==> config.mk <==
export PLATFORM = asap7
export DESIGN_NAME = top_level
export DESIGN_NICKNAME = d
export VERILOG_FILES = /design/src/rtl/top_level.sv
export SDC_FILE = /design/constraint.sdc
export NUM_CORES = 1
export LEC_CHECK = 0
export ABC_AREA = 0
export CORE_AREA = 2 2 6.1 6.3
export CORNER = BC
export CTS_CLUSTER_DIAMETER = 25
export CTS_CLUSTER_SIZE = 28
export DETAILED_ROUTE_END_ITERATION = 7
export DIE_AREA = 0 0 8.1 8.3
export DONT_BUFFER_PORTS = 1
export PLACE_DENSITY = 0.75
export RECOVER_POWER = 100
export SYNTH_ARGS = -nofsm -noshare
export SYNTH_HDL_FRONTEND = slang
export SYNTH_SLANG_ARGS = --single-unit
==> constraint.sdc <==
# times in ps, capacitances in fF
create_clock -name clk -period 210 [get_ports clk]
set_clock_uncertainty 10 [all_clocks]
set_input_delay 31.5 -clock clk [delete_from_list [all_inputs] [get_ports clk]]
set_output_delay 31.5 -clock clk [all_outputs]
set_load 0.5 [all_outputs]
==> src/rtl/top_level.sv <==
// Instruction fetch stage: 32-bit PC stepping through a fixed instruction ROM,
// with register-field extraction and I/S/B immediate decode of the fetched word.

module top_level_imm_decode (
  input  logic [31:0] i_instr,
  output logic [4:0]  o_rd,
  output logic [4:0]  o_rs1,
  output logic [4:0]  o_rs2,
  output logic [11:0] o_imm
);
  logic [6:0] w_opcode;
  logic       w_unused;

  assign w_opcode = i_instr[6:0];
  assign o_rd     = i_instr[11:7];
  assign o_rs1    = i_instr[19:15];
  assign o_rs2    = i_instr[24:20];
  // funct3 plays no part in field or immediate extraction
  assign w_unused = ^i_instr[14:12];

  always_comb begin
    o_imm = '0;
    case (w_opcode)
      7'b0010011, 7'b0000011, 7'b1100111: o_imm = i_instr[31:20];
      7'b0100011: o_imm = {i_instr[31:25], i_instr[11:7]};
      7'b1100011: o_imm = {i_instr[31], i_instr[7], i_instr[30:25], i_instr[11:8]};
      default:    o_imm = '0;
    endcase
  end
endmodule

module top_level #(
  parameter int unsigned IMEM_WORDS = 64
) (
  input  logic        clk,
  input  logic        rst,
  output logic [31:0] instr_test,
  output logic [4:0]  r_d,
  output logic [4:0]  rs_1,
  output logic [4:0]  rs_2,
  output logic [11:0] IMM
);
  localparam int unsigned AW = $clog2(IMEM_WORDS);

  logic [31:0]   r_pc;
  logic [AW-1:0] w_idx;
  logic [31:0]   w_instr;
  logic          w_unused;

  always_ff @(posedge clk or posedge rst) begin
    if (rst) r_pc <= '0;
    else     r_pc <= r_pc + 32'd4;
  end

  // Only the word index addresses the ROM, so fetch wraps every IMEM_WORDS words
  assign w_idx    = r_pc[AW+1:2];
  assign w_unused = ^{r_pc[31:AW+2], r_pc[1:0]};

  always_comb begin
    w_instr = 32'h0000_0013;
    case (w_idx)
      AW'(0):  w_instr = 32'h0050_0093;
      AW'(1):  w_instr = 32'hFFF0_8113;
      AW'(2):  w_instr = 32'h0020_81B3;
      AW'(3):  w_instr = 32'h0030_2423;
      AW'(4):  w_instr = 32'h0080_2203;
      default: w_instr = 32'h0000_0013;
    endcase
  end

  assign instr_test = w_instr;

  top_level_imm_decode u_dec (
    .i_instr (w_instr),
    .o_rd    (r_d),
    .o_rs1   (rs_1),
    .o_rs2   (rs_2),
    .o_imm   (IMM)
  );
endmodule

==> results.ini, run 1 <==
[yosys]
yosysTopAreaCell = BUFx2
synth_cell_types = 20
yosysWarnings = 1
synth_seq_cells = 6
synth-simple-area-share_pct = 16.2
most_instantiated_library_cell_after_synthesis = BUFx2
syn_avg_cell_area_um2 = 0.104
synth_compound_area_share_pct = 7.22
yosysSeqAreaShare_pct = 24.5
yosys_most_used_dff = DFFASRHQNx1
share_of_the_synthesized_netlist_area_taken_by_xor_and_xnor_gates_pct = 8.79
share_of_yosys_cell_area_claimed_by_the_top_area_cell_type_pct = 36.9
asyncSetResetFlopFracSynth_pct = 100
netlist_top_cells_count = BUFx2 (47), AND3x1 (7), DFFASRHQNx1 (6), AND2x2 (4)
combinational_family_with_the_most_area_after_synthesis = buffers and inverters
syn_area_um2 = 9.29
netlist_instances = 89
ys_top_cells_by_area = BUFx2 (37%), DFFASRHQNx1 (24%), AND3x1 (6.6%)
synth_adder_area_share_pct = 0

[hold_path]
min-delay-path-class = in2async

[finish]
largest_reg_flops = 6
fillers = 108
drive_gt1_share_pct = 28.4
fin_nets = 71
fin_area_um2 = 7.79
antenna_cells_inserted = 0
largest_registers = r_pc (6)
area_growth_pct = -16.2
top_register = r_pc

[timing]
rsz0062_at_grt = no
fmax_mhz = 5090
finalSetupViolCount = 0
fin_crit_ps = 197
setup-tns-final_ps = 0
final_worst_path_period_share_pct = 93.6
maxSlewViolCount = 0
max_slew_margin_pct = 78.9
finalHoldViolCount = 0
least_margin_pin_slew_ps = 67.4

[global_route]
first_global_vias = 426
pin_count_of_the_biggest_net_entering_global_routing = 19
grt-busiest-layer = M3
grt_usage_pct = 2.92
globalRoute.totalOverflow = 0
groute.layer.m3.usage_pct = 5.52
gr-usage-m2_pct = 5.00
gr_util_m4_pct = 1.86
grt_first_pass_wirelength_um = 238

[cts]
cts.repair.resized = 0
cts_tree = done
clkSinkCount = 6
clk_root_buffer_cell = BUFx2
worst_skew_pair.late_latency_ps = 26
ctsHtreeMaxLevel = 1
cts-buffers-inserted = 3
clockBufferDepth = 2
clk_transition_reported_paths_ps = 9

[detailed_routing]
post-route-drc-count = 0
first_drt_iteration_drcs = 13
wl_per_cell_um = 1.67
wl_m2_um = 52
drt-vias-per-instance = 4.95
drt_pre_antenna_iters = 2
wl_m4_um = 16
ant_nets = 0
drt_wirelength_um = 162
m3_length_um = 74
dr_total_vias = 480

[placed_design]
place_congestion = 0.478
port_buffers = 0
placedInstanceArea_um2 = 7.54
dpl.hpwl_um = 140

[status]
outcome = finished clean

[setup_path]
timing.critical_path.from_type = flop
crit_path_end_kind = output pin
critPathRequiredTime_ps = 169
signal_arrival_time_at_the_worst_endpoint_ps = 155
critical_path_peak_fanout = 11
timing_worst_setup_path_type = reg2out

[floorplan]
rows = 15
area_of_the_die_um2 = 67.2
fp.dieW_um = 8.10
floorplan.die.height_um = 8.30
boundaryPins = 61
starting_utilization_of_the_core_area_pct = 57.4
coreArea_um2 = 16.2

[power]
power.leakage_nw = 3.67
power.density_cell_area_nw_per_um2 = 8890
max-vdd-ir-drop_mv = 2.51

[flow_run]
maxCapViolCount = 0

==> cell type report <==
class	count	area (um^2)	share of cell area (%)
Clock buffer	3	0.219	2.81
Inverter	3	0.131	1.69
Multi-Input combinational cell	28	2.99	38.4
Sequential cell	6	2.27	29.2
Tap cell	30	0.875	11.2
Tie cell	23	1.01	12.9
Timing Repair Buffer	4	0.292	3.75
==> worst paths after layout <==
check | cells after the start | endpoint | slack [ps] | startpoint
worst min register to register | 1 | r_pc[7]$_DFF_PP0_ | 30 | r_pc[7]$_DFF_PP0_
min in group clk | 1 | r_pc[7]$_DFF_PP0_ | 30 | r_pc[7]$_DFF_PP0_
max in group asynchronous | 2 | r_pc[3]$_DFF_PP0_ | 179 | rst
worst min-delay path | 2 | r_pc[7]$_DFF_PP0_ | 0.9 | rst
worst max register to register | 4 | r_pc[7]$_DFF_PP0_ | 43 | r_pc[4]$_DFF_PP0_
worst max-delay path | 2 | rs_1[0] | 13 | r_pc[3]$_DFF_PP0_
==> power by group <==
part / switching [W] / internal (W) / leakage, nW
Combinational: 0.00000368 / 0.000000381 / 2.84
Clock: 0.0000151 / 0.0000189 / 0.130
Sequential: 0 / 0.0000311 / 0.706
==> layout by cell type (no fill, tap or decap) <==
cell         count
AND2x2           4
AND3x1           7
AOI21x1          1
BUFx2            7
DFFASRHQNx1      6
INVx1            3
NAND2x1          1
NOR2x1           3
OA211x2          2
OA21x2           2
OAI21x1          1
OR3x1            1
OR4x1            1
TIEHIx1          8
TIELOx1         15
XNOR2x1          1
XNOR2x2          1
XOR2x2           3
==> per-stage QoR <==
stage               power (W)  cells  util (%)  setup slack (ps)  hold slack [ps]
finish              0.0000692     97      48.1              13.4            0.938
global route        0.0000733     97      48.1              7.34            0.667
CTS                 0.0000699     97      48.4              12.7            0.374
detailed placement  0.0000348     93      46.6              42.1             18.3
global placement    0.0000348     93      46.6              43.2             18.4
floorplan           0.0000413    110         -              11.2             19.1
==> worst max-delay path: stages, from the launching register on <==
cell,delay [ps]
DFFASRHQNx1,67
XOR2x2,37
AND3x1,23
==> kinds of logic after synthesis <==
kind of cell              count (synthesis)
DFF                                       6
AOI/OAI and AO/OA                         6
and+or+nand+nor                          17
xor gates and xnor gates                  5
other                                     2
buffers and inverters                    53
==> what timing repair did <==
action	CTS	global route
setup endpoints to repair	0	0
setup buffers	0	0
endpoints found under the hold margin	6	0
hold buffers	1	0
==> layer usage <==
| metal | share of wire, % | vias up |
|---|---|---|
| M1 | - | 161 |
| M2 | 32 | 220 |
| M3 | 46 | 60 |
| M4 | 9.9 | 39 |
| M5 | 11 | 0 |
| M6 | 0 | 0 |
| M7 | 0 | - |
Power figures use the tool's default switching activity.
==> run 2, diff against run 1 <==
--- a/config.mk
+++ b/config.mk
@@ -6,14 +6,14 @@
 export NUM_CORES = 1
 export LEC_CHECK = 0
 export ABC_AREA = 0
-export CORE_AREA = 2 2 6.1 6.3
+export CORE_MARGIN = 2
+export CORE_UTILIZATION = 55
 export CORNER = BC
 export CTS_CLUSTER_DIAMETER = 25
 export CTS_CLUSTER_SIZE = 28
 export DETAILED_ROUTE_END_ITERATION = 7
-export DIE_AREA = 0 0 8.1 8.3
 export DONT_BUFFER_PORTS = 1
-export PLACE_DENSITY = 0.75
+export PLACE_DENSITY = 0.73
 export RECOVER_POWER = 100
 export SYNTH_ARGS = -nofsm -noshare
 export SYNTH_HDL_FRONTEND = slang
==> run 2 against run 1 <==
  * Utilization up 2.8 points
  * Count of clock-buffer cells in the layout unchanged
  * Combinational power up 10%
  * Worst hold slack better by 12 ps
  * Non-clock buffer count up 1
  * Die area down 2.2%
  * Largest cell class unchanged
==> results.ini, run 2 (synthesized netlist as in run 1, its figures left out) <==
[global_route]
grt_first_pass_wirelength_um = 233  ; -2.1%
globalRoute.totalOverflow = 0  ; unchanged
grt_usage_pct = 2.94  ; +0.024 points
first_global_vias = 423  ; -0.70%
pin_count_of_the_biggest_net_entering_global_routing = 19  ; unchanged

[floorplan]
fp.dieW_um = 8.11  ; +0.11%
boundaryPins = 61  ; unchanged
starting_utilization_of_the_core_area_pct = 60.7  ; +3.3 points
area_of_the_die_um2 = 65.8  ; -2.2%
rows = 14  ; -1
coreArea_um2 = 15.3  ; -5.4%
floorplan.die.height_um = 8.11  ; -2.3%

[finish]
drive_gt1_share_pct = 29.4  ; +1.1 points
fin_util_pct = 51.0  ; +2.8 points
largest_registers = r_pc (6)
area_growth_pct = -16.0
antenna_cells_inserted = 0  ; unchanged
largest_reg_flops = 6  ; unchanged
top_register = r_pc
mostFrequentLayoutCell = TIELOx1
fin_nets = 72  ; +1.4%
fillers = 85  ; -21%
layout.cells.non_filler = 96  ; -1.0%
layout_common_cells = TIELOx1 (15), TIEHIx1 (8), BUFx2 (8), AND3x1 (7), DFFASRHQNx1 (6)

[timing]
rsz0062_at_grt = no
maxSlewViolCount = 0  ; unchanged
final_worst_path_period_share_pct = 94.4  ; +0.75 points
setup-tns-final_ps = 0  ; unchanged
finalSetupViolCount = 0  ; unchanged
max_slew_margin_pct = 78.3  ; -0.62 points
least_margin_pin_slew_ps = 69.3  ; +1.97 ps
fin_crit_ps = 198  ; +1.58 ps
finalHoldViolCount = 0  ; unchanged
hold_slack_ps = 12.5  ; +11.5 ps
fmax_mhz = 5050  ; -0.80%

[setup_path]
signal_arrival_time_at_the_worst_endpoint_ps = 157  ; +2 ps
crit_path_end_kind = output pin
setup_slack_of_the_most_critical_reg_to_reg_path_ps = 41  ; -2 ps
critical_path_peak_fanout = 11  ; unchanged
worstReg2RegStart = r_pc[4]$_DFF_PP0_
critPathRequiredTime_ps = 169  ; about the same
timing_worst_setup_path_type = reg2out
timing.critical_path.from_type = flop
regToRegEndpoint = r_pc[7]$_DFF_PP0_
worstRegToRegCells = 4  ; unchanged

[power]
power_frac_clock_pct = 48.5  ; -0.7 points
max-vdd-ir-drop_mv = 1.40  ; -44%
power.density_cell_area_nw_per_um2 = 8880  ; -0.16%
p_int_w = 0.0000508  ; +0.61%
power.total_w = 0.0000693  ; about the same
power.switching_fraction_pct = 26.7  ; -0.42 points
switchingPower_w = 0.0000185  ; -1.5%
power.leakage_nw = 3.72  ; +1.2%
comb_power_share_pct = 6.5  ; +0.6 points
p_seq_share_pct = 45.0  ; about the same

[cts]
clkSinkCount = 6  ; unchanged
worst_skew_pair.late_latency_ps = 26  ; about the same
ctsHtreeMaxLevel = 1  ; unchanged
cts.repair_timing.setup_buffer_count = 0  ; unchanged
clockBufferDepth = 2  ; unchanged
cts_tree = done
cts-buffers-inserted = 3  ; unchanged
clk_transition_reported_paths_ps = 9  ; about the same
clk_root_buffer_cell = BUFx2

[detailed_routing]
drt-vias-per-instance = 5.27  ; +6.5%
wl_per_cell_um = 1.66  ; -0.83%
drt_wirelength_um = 159  ; -1.9%
post-route-drc-count = 0  ; unchanged
ant_nets = 0  ; unchanged
dr_total_vias = 506  ; +5.4%
first_drt_iteration_drcs = 13  ; unchanged
drt_pre_antenna_iters = 2  ; unchanged

[placed_design]
place_congestion = 0.495  ; +3.4%
dp.cells = 91  ; -2.2%
dpl.hpwl_um = 137  ; -2.0%
port_buffers = 0  ; unchanged

[flow_run]
maxCapViolCount = 0  ; unchanged

[status]
outcome = finished clean

[hold_path]
min-delay-path-class = in2async

## run 2: cell count changes in the layout (fill, tap and decap cells not counted), sizes merged
cell / previous run / this run
BUF: 7 / 8
## run 2: cell type report
type                            count  area (um^2)  area share [%]
Clock buffer                        3        0.219            2.80
Inverter                            3        0.131            1.68
Multi-Input combinational cell     28         2.99            38.3
Sequential cell                     6         2.27            29.2
Tap cell                           28        0.816            10.5
Tie cell                           23         1.01            12.9
Timing Repair Buffer                5        0.365            4.67
## run 2: worst max path at each step
stage	depth (start not counted)	startpoint	endpoint
final	2	r_pc[3]$_DFF_PP0_	instr_test[15]
after global routing	2	r_pc[3]$_DFF_PP0_	r_d[1]
after CTS	2	r_pc[3]$_DFF_PP0_	instr_test[15]
after detailed placement	2	r_pc[3]$_DFF_PP0_	instr_test[15]
after global placement	2	r_pc[3]$_DFF_PP0_	instr_test[8]
after floorplan	4	r_pc[6]$_DFF_PP0_	IMM[10]
## run 2: routing by layer
metal  wire (um)  vias to the layer above  global-route usage, %
M5            17                        0                   2.55
M1             -                      163                      -
M6             0                        0                      0
M3            69                       80                   5.19
M4            19                       32                   1.66
M7             0                        -                      0
M2            53                      231                   5.24
## run 2: critical path, cell delays in order, from the launching register on
cell,delay (ps)
DFFASRHQNx1,68
XOR2x2,38
AND3x1,23
## run 2: timing repair
item	4_1_cts	5_1_grt
hold buffers	1	1
endpoints found under the setup margin	0	0
gates resized for setup	0	0
endpoints found under the hold margin	6	2
## run 2: power groups by stage
stage / registers [W] / logic (W) / clock network, W
after floorplan: 0.0000317 / 0.00000966 / 0
after global placement: 0.0000317 / 0.00000301 / 0
after detailed placement: 0.0000317 / 0.00000306 / 0
after CTS: 0.0000312 / 0.00000347 / 0.0000340
after global routing: 0.0000311 / 0.00000522 / 0.0000368
final: 0.0000312 / 0.00000448 / 0.0000336
## run 2: through the flow
step | worst slack [ps] | area, um^2
4_1_cts | 11.8 | 7.77
3_3_place_gp | 43.0 | 7.48
6_report | 11.8 | 7.80
3_5_place_dp | 41.3 | 7.48
2_1_floorplan | 11.2 | 10.2
5_1_grt | 5.07 | 7.80
